**config.mk**
```make
export PLATFORM = asap7
export DESIGN_NAME = adder_rr_arbiter_flat
export DESIGN_NICKNAME = d
export VERILOG_FILES = /design/src/rtl/adder_rr_arbiter_if.sv /design/src/rtl/adder_rr_arbiter.sv /design/src/flat_wrapper.sv
export SDC_FILE = /design/constraint.sdc
export NUM_CORES = 1
export LEC_CHECK = 0
export BUFFER_PORTS_ARGS = -buffer_cell BUFx2_ASAP7_75t_R
export CORE_UTILIZATION = 35
export CORNER = WC
export CTS_CLUSTER_DIAMETER = 40
export CTS_CLUSTER_SIZE = 24
export DETAILED_ROUTE_END_ITERATION = 6
export GPL_TIMING_DRIVEN = 0
export PLACE_DENSITY_LB_ADDON = 0.05
export SLEW_MARGIN = 10
export SYNTH_ARGS = -nofsm -noshare
export SYNTH_HDL_FRONTEND = slang
export SYNTH_SLANG_ARGS = --single-unit
```
**constraint.sdc**
```tcl
# times in ps, capacitances in fF
create_clock -name clk -period 1715 [get_ports clk]
set_input_delay 171.5 -clock clk [delete_from_list [all_inputs] [get_ports clk]]
set_output_delay 171.5 -clock clk [all_outputs]
set_load 2 [all_outputs]
```
**src/rtl/adder_rr_arbiter_if.sv**
```systemverilog
// adder_rr_arbiter_if
//   Bundles the request and response handshakes of adder_rr_arbiter.
//   Parameters: WIDTH (operand width), NREQ (number of requesters).
//   Signals:
//     req_valid/req_ready/req_sub [NREQ]  per-requester handshake and ADD/SUB select
//     req_a/req_b [NREQ*WIDTH]            operands, requester i at [i*WIDTH +: WIDTH]
//     resp_valid/resp_ready               response slot handshake
//     resp_id/resp_y/resp_carry           owner index, result, adder carry-out
//     resp_ovf                            signed overflow, present only with ADD_ARB_OVF_EN
//   Modports: master = requesters + consumer side, slave = arbiter side.
interface adder_rr_arbiter_if #(
    parameter int unsigned WIDTH = 64,
    parameter int unsigned NREQ  = 4
);
    localparam int unsigned IDW = $clog2(NREQ);

    logic [NREQ-1:0]       req_valid;
    logic [NREQ-1:0]       req_ready;
    logic [NREQ-1:0]       req_sub;
    logic [NREQ*WIDTH-1:0] req_a;
    logic [NREQ*WIDTH-1:0] req_b;
    logic                  resp_valid;
    logic                  resp_ready;
    logic [IDW-1:0]        resp_id;
    logic [WIDTH-1:0]      resp_y;
    logic                  resp_carry;
`ifdef ADD_ARB_OVF_EN
    logic                  resp_ovf;
`endif

    modport master (
        output req_valid, req_sub, req_a, req_b, resp_ready,
        input  req_ready, resp_valid, resp_id, resp_y, resp_carry
`ifdef ADD_ARB_OVF_EN
        , input resp_ovf
`endif
    );

    modport slave (
        input  req_valid, req_sub, req_a, req_b, resp_ready,
        output req_ready, resp_valid, resp_id, resp_y, resp_carry
`ifdef ADD_ARB_OVF_EN
        , output resp_ovf
`endif
    );
endinterface

```
**src/rtl/adder_rr_arbiter.sv**
```systemverilog
// adder_rr_arbiter
//   Shares one Kogge-Stone adder between NREQ requesters. Round-robin grant,
//   valid/ready per request port, one registered response slot with backpressure.
//   Each request performs a+b or a-b (b inverted, carry_in=1).
// Ports:
//   clk  in   clock, all state on rising edge
//   rst  in   asynchronous active-high reset
//   bus  adder_rr_arbiter_if.slave (request/response handshakes, see interface file)
// Parameters: WIDTH (operand width), NREQ (requesters, >=2); IDW derived.
// Optional feature: define ADD_ARB_OVF_EN to add the registered resp_ovf output
// (signed overflow of the granted operation).
module adder_rr_arbiter #(
    parameter int unsigned WIDTH = 64,
    parameter int unsigned NREQ  = 4
) (
    input  logic                 clk,
    input  logic                 rst,
    adder_rr_arbiter_if.slave    bus
);
    localparam int unsigned IDW = $clog2(NREQ);
    // One extra bit so ptr+offset can exceed NREQ-1 before the wrap subtract.
    localparam int unsigned CW  = IDW + 1;

    logic [IDW-1:0]   ptr_q, ptr_d;
    logic             resp_valid_q, resp_valid_d;
    logic [IDW-1:0]   resp_id_q, resp_id_d;
    logic [WIDTH-1:0] resp_y_q, resp_y_d;
    logic             resp_carry_q, resp_carry_d;
`ifdef ADD_ARB_OVF_EN
    logic             resp_ovf_q, resp_ovf_d;
    logic             ovf;
`endif

    logic             accept;
    logic             gnt_found;
    logic [IDW-1:0]   gnt_idx;
    logic             xfer;
    logic [NREQ-1:0]  req_ready;
    logic [WIDTH-1:0] a_sel, b_sel, b_eff;
    logic             sub_sel;
    logic [WIDTH-1:0] sum;
    logic             carry_out;

    // Slot can take a new result when empty or being drained this cycle.
    // Held off during reset so no requester sees a handshake the flops would drop.
    assign accept = !rst && (!resp_valid_q || bus.resp_ready);
    assign xfer   = accept && gnt_found;

    // Round-robin search: ptr, ptr+1, ..., NREQ-1, 0, ...
    always_comb begin : grant
        logic [CW-1:0] idx;
        gnt_found = 1'b0;
        gnt_idx   = '0;
        idx       = '0;
        for (int unsigned off = 0; off < NREQ; off++) begin
            idx = {1'b0, ptr_q} + CW'(off);
            if (idx >= CW'(NREQ)) begin
                idx = idx - CW'(NREQ);
            end
            if (!gnt_found && bus.req_valid[idx[IDW-1:0]]) begin
                gnt_found = 1'b1;
                gnt_idx   = idx[IDW-1:0];
            end
        end
    end

    always_comb begin
        req_ready = '0;
        if (xfer) begin
            req_ready[gnt_idx] = 1'b1;
        end
    end
    assign bus.req_ready = req_ready;

    // Operand mux to the shared adder.
    always_comb begin
        a_sel   = '0;
        b_sel   = '0;
        sub_sel = 1'b0;
        for (int unsigned i = 0; i < NREQ; i++) begin
            if (gnt_idx == IDW'(i)) begin
                a_sel   = bus.req_a[i*WIDTH +: WIDTH];
                b_sel   = bus.req_b[i*WIDTH +: WIDTH];
                sub_sel = bus.req_sub[i];
            end
        end
    end

    assign b_eff = sub_sel ? ~b_sel : b_sel;

    // Kogge-Stone parallel prefix. Carry-in is folded into bit 0's generate so
    // g[i] after the last level is the carry out of bit i.
    always_comb begin : ks_adder
        logic [WIDTH-1:0] g, p, p0;
        p0 = a_sel ^ b_eff;
        p  = p0;
        g  = a_sel & b_eff;
        g[0] = g[0] | (p0[0] & sub_sel);
        for (int unsigned d = 1; d < WIDTH; d = d * 2) begin
            g = g | (p & (g << d));
            p = p & ((p << d) | ~({WIDTH{1'b1}} << d));
        end
        sum       = p0 ^ {g[WIDTH-2:0], sub_sel};
        carry_out = g[WIDTH-1];
    end

`ifdef ADD_ARB_OVF_EN
    assign ovf = (a_sel[WIDTH-1] == b_eff[WIDTH-1]) && (sum[WIDTH-1] != a_sel[WIDTH-1]);
`endif

    always_comb begin
        ptr_d        = ptr_q;
        resp_valid_d = resp_valid_q;
        resp_id_d    = resp_id_q;
        resp_y_d     = resp_y_q;
        resp_carry_d = resp_carry_q;
`ifdef ADD_ARB_OVF_EN
        resp_ovf_d   = resp_ovf_q;
`endif
        if (xfer) begin
            resp_valid_d = 1'b1;
            resp_id_d    = gnt_idx;
            resp_y_d     = sum;
            resp_carry_d = carry_out;
`ifdef ADD_ARB_OVF_EN
            resp_ovf_d   = ovf;
`endif
            ptr_d        = (gnt_idx == IDW'(NREQ - 1)) ? '0 : gnt_idx + 1'b1;
        end else if (bus.resp_ready) begin
            resp_valid_d = 1'b0;
        end
    end

    always_ff @(posedge clk or posedge rst) begin
        if (rst) begin
            ptr_q        <= '0;
            resp_valid_q <= 1'b0;
            resp_id_q    <= '0;
            resp_y_q     <= '0;
            resp_carry_q <= 1'b0;
`ifdef ADD_ARB_OVF_EN
            resp_ovf_q   <= 1'b0;
`endif
        end else begin
            ptr_q        <= ptr_d;
            resp_valid_q <= resp_valid_d;
            resp_id_q    <= resp_id_d;
            resp_y_q     <= resp_y_d;
            resp_carry_q <= resp_carry_d;
`ifdef ADD_ARB_OVF_EN
            resp_ovf_q   <= resp_ovf_d;
`endif
        end
    end

    assign bus.resp_valid = resp_valid_q;
    assign bus.resp_id    = resp_id_q;
    assign bus.resp_y     = resp_y_q;
    assign bus.resp_carry = resp_carry_q;
`ifdef ADD_ARB_OVF_EN
    assign bus.resp_ovf   = resp_ovf_q;
`endif

endmodule
```
**src/flat_wrapper.sv**
```systemverilog
// flat-port wrapper written by rule: the top's interface ports become plain ports
module adder_rr_arbiter_flat 
#(
    parameter int unsigned WIDTH = 64,
    parameter int unsigned NREQ  = 4
)
  (clk, rst, bus_req_valid, bus_req_sub, bus_req_a, bus_req_b, bus_resp_ready, bus_req_ready, bus_resp_valid, bus_resp_id, bus_resp_y, bus_resp_carry);
  adder_rr_arbiter_if #(.WIDTH(WIDTH), .NREQ(NREQ)) bus_i ();
  input  logic clk;
  input  logic rst;
  input wire logic [$bits(bus_i.req_valid)-1:0] bus_req_valid;
  input wire logic [$bits(bus_i.req_sub)-1:0] bus_req_sub;
  input wire logic [$bits(bus_i.req_a)-1:0] bus_req_a;
  input wire logic [$bits(bus_i.req_b)-1:0] bus_req_b;
  input wire logic [$bits(bus_i.resp_ready)-1:0] bus_resp_ready;
  output wire logic [$bits(bus_i.req_ready)-1:0] bus_req_ready;
  output wire logic [$bits(bus_i.resp_valid)-1:0] bus_resp_valid;
  output wire logic [$bits(bus_i.resp_id)-1:0] bus_resp_id;
  output wire logic [$bits(bus_i.resp_y)-1:0] bus_resp_y;
  output wire logic [$bits(bus_i.resp_carry)-1:0] bus_resp_carry;
  assign bus_i.req_valid = bus_req_valid;
  assign bus_i.req_sub = bus_req_sub;
  assign bus_i.req_a = bus_req_a;
  assign bus_i.req_b = bus_req_b;
  assign bus_i.resp_ready = bus_resp_ready;
  assign bus_req_ready = bus_i.req_ready;
  assign bus_resp_valid = bus_i.resp_valid;
  assign bus_resp_id = bus_i.resp_id;
  assign bus_resp_y = bus_i.resp_y;
  assign bus_resp_carry = bus_i.resp_carry;
  adder_rr_arbiter #(.WIDTH(WIDTH), .NREQ(NREQ)) u_core (.clk(clk), .rst(rst), .bus(bus_i));
endmodule
```
# == Word-level counts from Yosys, hierarchy flattened ==
# Cells that the tools add are included.
# totals
reg_bits,70
latchBits,0
ram_bits,0
romBits,0
inputBits,523
output_inout_bits,72
n_memories,0
# op_classes
n_addsub,8
multipliers,0
div_mod_pow,0
magnitude_cmp,10
n_eq_ne,3
shifts,0
muxes,39
bitwise,23
n_reduce_logical,14
# ops
operator,count
$and 64x64->64,12
$mux 64,9
$or 64x64->64,6
$xor 64x64->64,2
$not 64->64,1
$mux 2,9
$lt 2x3->1 const B,5
$mux 1,15
$ge 3x3->1 const B,3
$bmux 1 s2,4
$sub 2x1->2 const B,4
$add 2x2->3 const B,2
$logic_and 1x1->1,6
$logic_not 1->1,5
$eq 2x2->1 const B,2
$mux 4,1
$add 2x1->3 const B,1
$ge 2x3->1 const B,1
$add 2x1->2 const B,1
$demux 1 s2,1
$eq 2x1->1 const B,1
$ge 2x1->1 const B,1
$logic_not 2->1,1
$reduce_bool 2->1,1
3 further kinds,3

# == Longest topological paths before layout ==
# Gate-level depths: netlist of run 1.
# depth
depth_word,37
depth_mapped,23
ltp_nobuf,17

# == Least setup slack after synthesis of run 1 ==
# No wires, ideal clock.
# synth_path
kind,input to register
startpoint,input port bus_req_valid[0]
endpoint,register u_core.resp_y_q[56] (netlist: u_core.bus.resp_y[56])
t_arrival_ps,1172.6
t_required_ps,1680.3
setup_slack_ps,507.7
stages,22
n_path_buf,6
cell_sequence,NAND2x1 OA211x2 BUFx3 OA211x2 OR3x1 AND2x2 BUFx2 BUFx2 BUFx2 BUFx2 BUFx2 AO21x1 FAx1 INVx1 OR3x1 AND4x1 OA21x2 OA211x2 OA211x2 AO21x1 XOR2x2 AO21x1
# synth_via
elab_chain_len,34
elab_cells_between_ends,63
cone_classes,eq/ne: 3; mux: 29; bitwise: 23; reduce/logical: 8
# synth_lines
item,line,source
start: declaration,flat_wrapper.sv:11,input wire logic [$bits(bus_i.req_valid)-1:0] bus_req_valid;
$bmux 1 s2,adder_rr_arbiter.sv:60,if (!gnt_found && bus.req_valid[idx[IDW-1:0]]) begin
$mux 1 (implied by the code),adder_rr_arbiter.sv:60,
$mux 1,adder_rr_arbiter.sv:60,
$logic_not 1->1,adder_rr_arbiter.sv:60,
$logic_and 1x1->1,adder_rr_arbiter.sv:60,
$mux 1,adder_rr_arbiter.sv:60,
$logic_not 1->1,adder_rr_arbiter.sv:60,
$logic_and 1x1->1,adder_rr_arbiter.sv:60,
(+17 left out),n/a,
$or 64x64->64,adder_rr_arbiter.sv:100,g = g | (p & (g << d));
$and 64x64->64,adder_rr_arbiter.sv:100,
$or 64x64->64 (2 in series),adder_rr_arbiter.sv:100,
$and 64x64->64,adder_rr_arbiter.sv:100,
$or 64x64->64,adder_rr_arbiter.sv:100,
$and 64x64->64,adder_rr_arbiter.sv:100,
$or 64x64->64,adder_rr_arbiter.sv:100,
$xor 64x64->64,adder_rr_arbiter.sv:103,"sum = p0 ^ {g[WIDTH-2:0], sub_sel};"
end signal: assignment,adder_rr_arbiter.sv:148,resp_y_q <= resp_y_d;
end: declaration,adder_rr_arbiter.sv:27,"logic [WIDTH-1:0] resp_y_q, resp_y_d;"
# Parallel ways exist; a longest one is shown, timed or not. The select of a mux whose other input is x is not followed.
# A chain may end at the register's enable or synchronous reset.

# == Final worst setup path of run 1 ==
# layout_path
startpoint,register u_core.ptr_q[1]
endpoint,register u_core.resp_y_q[46] (netlist: u_core.bus.resp_y[46])
# layout_via
elab_chain_len,35
elab_cells_between_ends,78
cone_classes,add/sub: 7; order compare: 4; eq/ne: 3; mux: 33; bitwise: 23; reduce/logical: 8
# layout_lines
item,line,source
start: declaration,adder_rr_arbiter.sv:24,"logic [IDW-1:0] ptr_q, ptr_d;"
start signal: assignment,adder_rr_arbiter.sv:145,ptr_q <= ptr_d;
"parallel branches: the longest is 35 deep, another holds $add 2x1->3",n/a,
# Several ways; the timed one is not identified. The select of a mux whose other input is x is not followed.

==> flow_summary.toml, run 1 <==
[detailed_routing]
routed_wl_um = 19040
via_per_inst = 10.22
ant_nets = 0
drcViolationCount = 0
drt_iter0_drc = 969
routed-via-count = 38282
dr.pass1.iters = 6
wire_per_inst_um = 5.081

[floorplanning]
die_area_um2 = 1143
die_w_um = 33.81
start_util = 0.3531
io-pin-count = 595
die_h_um = 33.81
fp.coreArea_um2 = 1003
rows = 117

[power]
power_density_nw_per_um2 = 4422
ir_drop_v = 0.001451
leakage_nw = 4133

[global_routing]
grt_util_all_layers = 0.1887
grt-ovfl-total = 0
grt_pass1_vias = 31632
grt_pass1_wl_um = 24530
grt_max_degree = 36

[cells_and_area]
diodes = 0
layout.nets = 3973
regArea_um2 = 26.54
multi_input_area_um2 = 304.4
num-fill-cells = 5392
layout-drive-gt1-share = 0.6141
syn_to_final_growth_pct = 16.60

[placed_design]
globalplace.congestion = 0.7299
numPortBuffers = 594
place_hpwl_um = 16250

[critical_path]
path_max_fanout = 10
critPathSlowestCell = "DFFASRHQNx1"
r2r-start = "u_core.ptr_q[1]"
crit_required_ps = 1768
worstSetupPathType = "flop to flop"
critPathTopFamily = "buffers and inverters"
r2r-end = "u_core.bus.resp_y[46]"
worstRegToRegCells = 22
path_buf_inv = 8
max_stage_delay_ps = 146
critPathMostFrequentCell = "BUFx2"
worstPathArrival_ps = 1635
end_kind = "flop"
critical_path.startpoint_type = "flop"
r2r_slack_ps = 133
cp.depth = 22
crit_chain = "INVx1 -> NAND2x1 -> BUFx2 -> OA211x2 -> OR3x1 -> AND2x2 -> BUFx2 -> BUFx2 -> BUFx2 -> BUFx2 -> BUFx2 -> AO21x1 -> FAx1 -> INVx1 -> OR3x1 -> AO32x1 -> AND4x1 -> OR2x2 -> AO211x2 -> XNOR2x2 -> NAND2x1 -> OA21x2"

[timing]
max_slew.worst_pin.slew_ps = 187.6
drv_slew = 0
post-route-period-util = 0.9224
fin_hold_ws_ps = 101.4
period_needed_ps = 1582
slew_headroom = 0.4136
final_hold_viol_count = 0
fin_worst_skew_ps = 5.888
fmax_mhz = 632.2
setup_viol = 0
rsz0062_at_grt = "false"
fin_tns_setup_ps = 0

[cts]
cts_max_level = 3
cts_tree = "done"
numCtsBuffers = 9
root_buffer = "BUFx8"
cts_resized = 0
cts.sink_count = 70
insertion_delay_ps = 87
cts_buffer_depth = 2
cts_hold_buf = 0
cts_setup_buffers = 0
clkTransAtPathRegs_ps = 16

[yosys]
synth_area_per_cell_um2 = 0.1277
post-synth-top-count-cell = "OA211x2"
synth_area_leaders = "AO211x2 (18%), OA211x2 (14%), AOI211x1 (8.4%)"
syn_inst = 2773
ys_warn_count = 1
ys_types = 44
ys_seq_area_frac = 0.07491
synthArstFlopShare = 1.000
ys_ff_latch = 70
synthTopCellsByCount = "OA211x2 (416), AND2x2 (297), AO211x2 (274), AO21x1 (207), BUFx2 (199)"
synth_area_leader_cell = "AO211x2"
netlist_area_um2 = 354.2
synth.top_cell.area_share = 0.1804
synth-main-ff-cell = "DFFASRHQNx1"

[outcome]
status = "finished, final reports clean"

[job]
max-cap-violations = 0

[worst_hold_path]
min_path_type = "input port to async pin"
## report_power, final
part	switching (mW)	total, mW	leakage, nW	internal, mW
Combinational	0.936	1.71	3890	0.765
Clock	0.0171	0.0456	68.5	0.0284
Sequential	0.00711	0.0755	169	0.0682
Total	0.960	1.83	4130	0.862
## cells in the final DEF (no fill, tap or decap), types with 38 or more instances in the layout
cell type	n
OR3x1	124
BUFx3	38
AO221x1	90
OA21x2	82
BUFx2	795
AO32x1	44
AND3x1	45
DFFASRHQNx1	70
AND2x2	297
NOR3x1	46
TIEHIx1	70
INVx1	89
XNOR2x2	89
NAND2x1	158
AOI211x1	170
AO21x1	207
OA211x2	416
AO211x2	274
## worst register-to-register path: cells and delay by family, from the launching register on
family                     cells  stage delay (ps)
xor gates and xnor gates       1               60
AOI/OAI and AO/OA              5              267
buffers and inverters          8              635
and+or+nand+nor                7              411
adders and majority gates      1               29
DFF                            1              146
## registers in the layout (all words and copies together) (netlist names)
signal and count:
u_core.bus.resp_carry 1, u_core.bus.resp_id 2, u_core.bus.resp_valid 1, u_core.bus.resp_y 64, u_core.ptr_q 2
## worst max path at each step
stage	start	endpoint
6_report	u_core.ptr_q[1]	u_core.bus.resp_y[46]
5_1_grt	u_core.ptr_q[1]	u_core.bus.resp_y[46]
4_1_cts	u_core.ptr_q[1]	u_core.bus.resp_y[46]
3_5_place_dp	bus_req_valid[1]	u_core.bus.resp_y[46]
3_3_place_gp	bus_req_valid[1]	u_core.bus.resp_y[46]
2_1_floorplan	bus_req_valid[0]	u_core.bus.resp_y[56]
## layer usage
| layer | vias to the layer above | GRT usage | routed length, um |
|---|---|---|---|
| M1 | 12344 | - | - |
| M2 | 21107 | 0.4185 | 6803 |
| M3 | 4145 | 0.3376 | 7977 |
| M4 | 652 | 0.1265 | 3430 |
| M5 | 32 | 0.04664 | 773 |
| M6 | 2 | 0.002308 | 48 |
| M7 | - | 0.0005812 | 5 |
## kinds of logic (layout without fill, tap and decap cells)
| family | count (synthesis) | after routing | synth area share |
|---|---|---|---|
| and+or+nand+nor | 796 | 796 | 0.2119 |
| xor gates and xnor gates | 113 | 113 | 0.05153 |
| AOI/OAI and AO/OA | 1417 | 1417 | 0.5818 |
| other | 1 | 70 | 0.0001235 |
| adders and majority gates | 38 | 38 | 0.01428 |
| DFF | 70 | 70 | 0.07491 |
| buffers and inverters | 338 | 950 | 0.06549 |
## area by class of cell
type / instances / share of cell area
plain buffers: 248 / 0.04663
repair buffers: 596 / 0.1063
clock buffers: 11 / 0.006990
multi-input cells: 2364 / 0.7371
inverters: 90 / 0.009637
tie cells: 70 / 0.007413
flip-flops and latches: 70 / 0.06425
clock inverters: 5 / 0.001024
well taps: 293 / 0.02069
## stage by stage
stage                     cells  instance area, um^2  worst slack (ps)  power [mW]    util
after floorplan            2842                357.2             507.7       1.376       -
after global placement     3729                409.1             166.1       1.731  0.4078
after detailed placement   3731                409.7             173.5       1.740  0.4085
after CTS                  3747                413.0             185.0       1.787  0.4118
after global routing       3747                413.0             139.4       1.864  0.4118
final                      3747                413.0             133.2       1.826  0.4118
No activity file was read; power rests on OpenSTA's default activity.
==> run 2: changes to the inputs <==
==> constraint.sdc (replaced) <==
# times in ps, capacitances in fF
create_clock -name clk -period 1512 [get_ports clk]
set_input_delay 151.2 -clock clk [delete_from_list [all_inputs] [get_ports clk]]
set_output_delay 151.2 -clock clk [all_outputs]
set_load 2 [all_outputs]
==> run 2 against run 1 <==
Register-to-register slack got worse by 92 ps. Die area unchanged. Via count decreased by 0.90%. Cell count about the same. Largest cell class unchanged.
==> flow_summary.toml, run 2 (synthesis results as in run 1) <==
[timing]
fin_worst_skew_ps = 5.886
final_hold_viol_count = 0
fmax_mhz = 679.8
fin_tns_setup_ps = 0
slew_headroom = 0.4275
drv_slew = 0
rsz0062_at_grt = "false"
period_needed_ps = 1471
setup_viol = 0
max_slew.worst_pin.slew_ps = 183.2
post-route-period-util = 0.9729

[cts]
cts_max_level = 3
insertion_delay_ps = 87
cts_hold_buf = 0
cts.sink_count = 70
root_buffer = "BUFx8"
cts_tree = "done"
clkTransAtPathRegs_ps = 16
numCtsBuffers = 9
cts_buffer_depth = 2

[global_routing]
grt_pass1_wl_um = 24530
grt_pass1_vias = 31632
grt_util_all_layers = 0.1887
grt-ovfl-total = 0
grt_max_degree = 36

[cells_and_area]
num-fill-cells = 5394
final_cell_mix = "BUFx2 (795), OA211x2 (416), AND2x2 (297), AO211x2 (274), AO21x1 (207)"
syn_to_final_growth_pct = 16.69
layout.nets = 3975
layout-drive-gt1-share = 0.6146
layout_commonest_cell = "BUFx2"
largest_register_ff_count = 64
diodes = 0
multi_input_area_um2 = 304.4
regArea_um2 = 26.54

[critical_path]
worstSetupPathType = "flop to flop"
worstPathArrival_ps = 1524
r2r-start = "u_core.ptr_q[0]"
crit_required_ps = 1565
path_max_fanout = 10
crit_start = "u_core.ptr_q[0]"
critical_path.startpoint_type = "flop"
end_kind = "flop"

[detailed_routing]
routed-via-count = 37939
wire_per_inst_um = 5.079
dr.pass1.iters = 6
via_per_inst = 10.12
routed_wl_um = 19040
ant_nets = 0
drt_iter0_drc = 881
drcViolationCount = 0

[power]
leakage_nw = 4140
power_density_nw_per_um2 = 5005
ir_drop_v = 0.001643
total_power_mw = 2.069

[floorplanning]
die_area_um2 = 1143
die_h_um = 33.81
io-pin-count = 595
fp.coreArea_um2 = 1003
rows = 117
start_util = 0.3531
die_w_um = 33.81

[job]
max-cap-violations = 0

[outcome]
status = "finished, final reports clean"

[placed_design]
globalplace.congestion = 0.7299
numPortBuffers = 594
place_hpwl_um = 16250

[worst_hold_path]
min_path_type = "input port to async pin"
## run 2: cell types whose count changed in the layout (fill, tap and decap cells not counted), sizes merged
cell,change
BUF,+2
## run 2: through the flow
stage / std cells / util / hold slack (ps) / setup WS [ps] / instance area [um^2]
after floorplan: 2842 / - / 100.0 / 325.0 / 357.2
after detailed placement: 3731 / 0.4085 / 103.0 / -9.243 / 409.7
final: 3749 / 0.4121 / 81.02 / 40.93 / 413.3
after global placement: 3729 / 0.4078 / 102.9 / -16.60 / 409.1
after CTS: 3747 / 0.4118 / 79.23 / 8.923 / 413.0
after global routing: 3749 / 0.4121 / 79.35 / 18.46 / 413.3
## run 2: metal layers
layer	vias up	wire [um]	track usage
M1	12349	-	-
M7	-	11	0.0005812
M3	4148	7949	0.3376
M6	4	48	0.002308
M5	20	784	0.04664
M4	620	3496	0.1265
M2	20798	6750	0.4185
## run 2: critical path, cell delays in order (launching register included)
cell and delay, ps:
DFFASRHQNx1 90, BUFx6f 41, NAND2x1 27, OA211x2 52, BUFx3 52, OA211x2 55, OR3x1 80, AND2x2 67
BUFx2 72, BUFx2 89, BUFx2 88, BUFx2 84, BUFx2 88, AO21x1 50, FAx1 29, INVx1 28
OR3x1 43, AO32x1 66, AND4x1 81, OR2x2 53, AO211x2 50, XNOR2x2 59, NAND2x1 18, OA21x2 35
## run 2: final cells by class
cell class	instances	area share
Multi-Input combinational cell	2364	0.7366
Tie cell	70	0.007408
Clock buffer	11	0.006984
Sequential cell	70	0.06420
Tap cell	293	0.02067
Timing Repair Buffer	598	0.1069
Buffer	248	0.04660
Inverter	90	0.009665
Clock inverter	5	0.001023
## run 2: timing repair
action / CTS / global route
endpoints found under the setup margin: 7 / 14
gates resized for setup: 1 / 0
cloned: 0 / 0
setup buffers: 0 / 2
## run 2: power breakdown
part,total [mW],leakage [nW],switching [mW],internal [mW]
Sequential,0.0840,169,0.00644,0.0774
Combinational,1.93,3900,1.06,0.869
Clock,0.0517,68.5,0.0194,0.0322
## run 2: worst paths after layout
kind	cells after the start	slack (ps)	to
max	23	41	u_core.bus.resp_y[46]
max in group asynchronous	4	1293	u_core.bus.resp_y[49]
max reg2reg	23	41	u_core.bus.resp_y[46]
min in group clk	2	102	u_core.bus.resp_y[23]
min reg2reg	2	102	u_core.bus.resp_y[23]
min	2	81	u_core.bus.resp_y[8]
==> run 3: changes to the inputs <==
--- a/config.mk
+++ b/config.mk
@@ -5,6 +5,7 @@
 export SDC_FILE = /design/constraint.sdc
 export NUM_CORES = 1
 export LEC_CHECK = 0
+export ABC_CLOCK_PERIOD_IN_PS = 1317
 export BUFFER_PORTS_ARGS = -buffer_cell BUFx2_ASAP7_75t_R
 export CORE_UTILIZATION = 35
 export CORNER = WC
==> constraint.sdc (replaced) <==
# times in ps, capacitances in fF
create_clock -name clk -period 1317 [get_ports clk]
set_input_delay 131.7 -clock clk [delete_from_list [all_inputs] [get_ports clk]]
set_output_delay 131.7 -clock clk [all_outputs]
set_load 2 [all_outputs]
==> run 3 against run 2 <==
Sequential power is 15% higher. First-iteration DRC count is 11% higher. Combinational power is 15% higher. Critical path depth is 3 lower. Global-route usage is 0.11 points lower. Hold slack worse by 20 ps. Clock-buffer cell count stayed put. Via count hardly changed. Clock skew hardly changed. Cell count is 0.11% lower. Largest cell class unchanged. Largest power group unchanged. Highest routed layer unchanged.
==> flow_summary.toml, run 3 (synthesis results as in run 1) <==
[job]
max-cap-violations = 0

[detailed_routing]
route.m3.wl_um = 7873
drt_iter0_drc = 975
via_per_inst = 10.13
dr_wl_m4_um = 3440
top_layer_used = "M7"
drcViolationCount = 0
wire_per_inst_um = 5.055
dr.pass1.iters = 5
ant_nets = 0
wl_m2_um = 6764
routed_wl_um = 18930
routed-via-count = 37922

[cts]
cts.sink_count = 70
numCtsBuffers = 9
cts_hold_buf = 0
root_buffer = "BUFx8"
insertion_delay_ps = 87
cts_max_level = 3
clkTransAtPathRegs_ps = 16
cts_tree = "done"
cts_buffer_depth = 2

[critical_path]
path_max_fanout = 28
critical_path.startpoint_type = "flop"
end_kind = "flop"
r2r-end = "u_core.bus.resp_y[56]"
worstPathArrival_ps = 1328
worstSetupPathType = "flop to flop"
worstRegToRegCells = 20
r2r_slack_ps = 43
r2r-start = "u_core.ptr_q[1]"
crit_required_ps = 1371

[timing]
setup_viol = 0
post-route-period-util = 0.9677
fmax_mhz = 784.7
max_slew.worst_pin.slew_ps = 187.6
fin_worst_skew_ps = 5.929
setup_slack_ps = 42.56
slew_headroom = 0.4137
period_needed_ps = 1274
rsz0062_at_grt = "false"
drv_slew = 0
final_hold_viol_count = 0

[cells_and_area]
final_cells = 3745
fin_util = 0.4121
layout-drive-gt1-share = 0.6144
syn_to_final_growth_pct = 16.69
largest_register_ff_count = 64
diodes = 0
layout.nets = 3971
num-fill-cells = 5389
final_cell_mix = "BUFx2 (789), OA211x2 (416), AND2x2 (297), AO211x2 (274), AO21x1 (207)"
layout_commonest_cell = "BUFx2"

[global_routing]
grt_util_all_layers = 0.1876
grt-ovfl-total = 0
grt_pass1_wl_um = 24410
grt_pass1_vias = 31568
grt_max_degree = 38

[placed_design]
numPortBuffers = 594
dp.cells = 3731
post-place-ws_ps = -202.0
globalplace.congestion = 0.7299
place_hpwl_um = 16250

[floorplanning]
die_area_um2 = 1143
io-pin-count = 595
rows = 117
fp.coreArea_um2 = 1003
die_w_um = 33.81
die_h_um = 33.81
start_util = 0.3531

[power]
leakage_nw = 4143
ir_drop_v = 0.001888
power_density_nw_per_um2 = 5742

[outcome]
status = "finished, final reports clean"

[worst_hold_path]
min_path_type = "input port to async pin"
[run 3: worst max-delay path: stages (launching register included)]
cell         delay [ps]
DFFASRHQNx1          98
BUFx6f               41
OAI21x1              18
AO221x1              58
BUFx3                50
OA211x2              68
OR3x1               104
NAND2x2              66
BUFx2                73
BUFx3                96
XNOR2x2              83
FAx1                 32
INVx1                29
OR3x1                60
AND4x1               48
OA21x2               48
OA211x2              55
OA211x2              66
AO21x1               49
XOR2x2               52
AO21x1               27
[run 3: per-stage QoR]
stage / power, mW / cell area [um^2] / setup TNS, ps / hold WS [ps]
6_report: 2.374 / 413.4 / 0 / 61.46
5_1_grt: 2.426 / 413.4 / 0 / 59.85
4_1_cts: 2.324 / 413.0 / 0 / 59.73
3_5_place_dp: 2.265 / 409.7 / -4187 / 103.0
3_3_place_gp: 2.253 / 409.1 / -4442 / 102.9
2_1_floorplan: 1.791 / 357.2 / 0 / 100.0
[run 3: how the worst max path moves through the flow]
stage / start / endpoint / slack [ps] / cells past startpoint
floorplan: bus_req_valid[0] / u_core.bus.resp_y[56] / 149 / 22
global placement: u_core.ptr_q[1] / u_core.bus.resp_y[46] / -211 / 22
detailed placement: u_core.ptr_q[1] / u_core.bus.resp_y[46] / -202 / 22
CTS: u_core.ptr_q[1] / u_core.bus.resp_y[56] / 26 / 20
global route: u_core.ptr_q[1] / u_core.bus.resp_y[56] / 25 / 20
finish: u_core.ptr_q[1] / u_core.bus.resp_y[56] / 43 / 20
[run 3: cell type report]
type	instances	area, um^2	area share
Clock buffer	11	2.887	0.006984
Buffer	243	18.91	0.04575
Tie cell	70	3.062	0.007407
Clock inverter	5	0.4228	0.001023
Inverter	90	3.995	0.009665
Tap cell	293	8.544	0.02067
Timing Repair Buffer	599	44.50	0.1077
Multi-Input combinational cell	2364	304.5	0.7367
Sequential cell	70	26.54	0.06420
[run 3: power breakdown]
group	switching [mW]	internal (mW)
sequential	0.00738	0.0888
clock	0.0224	0.0370
combinational	1.22	0.999
total	1.25	1.12
[run 3: what timing repair did]
item	4_1_cts	5_1_grt
setup buffers	2	0
endpoints found under the setup margin	29	0
resized for setup	2	0
[run 3: per-layer routing]
layer  track usage  up-vias
M1               -    12341
M7       0.0005812        -
M5         0.04834       19
M2          0.4158    20825
M6        0.003381        4
M3          0.3329     4102
M4          0.1272      631
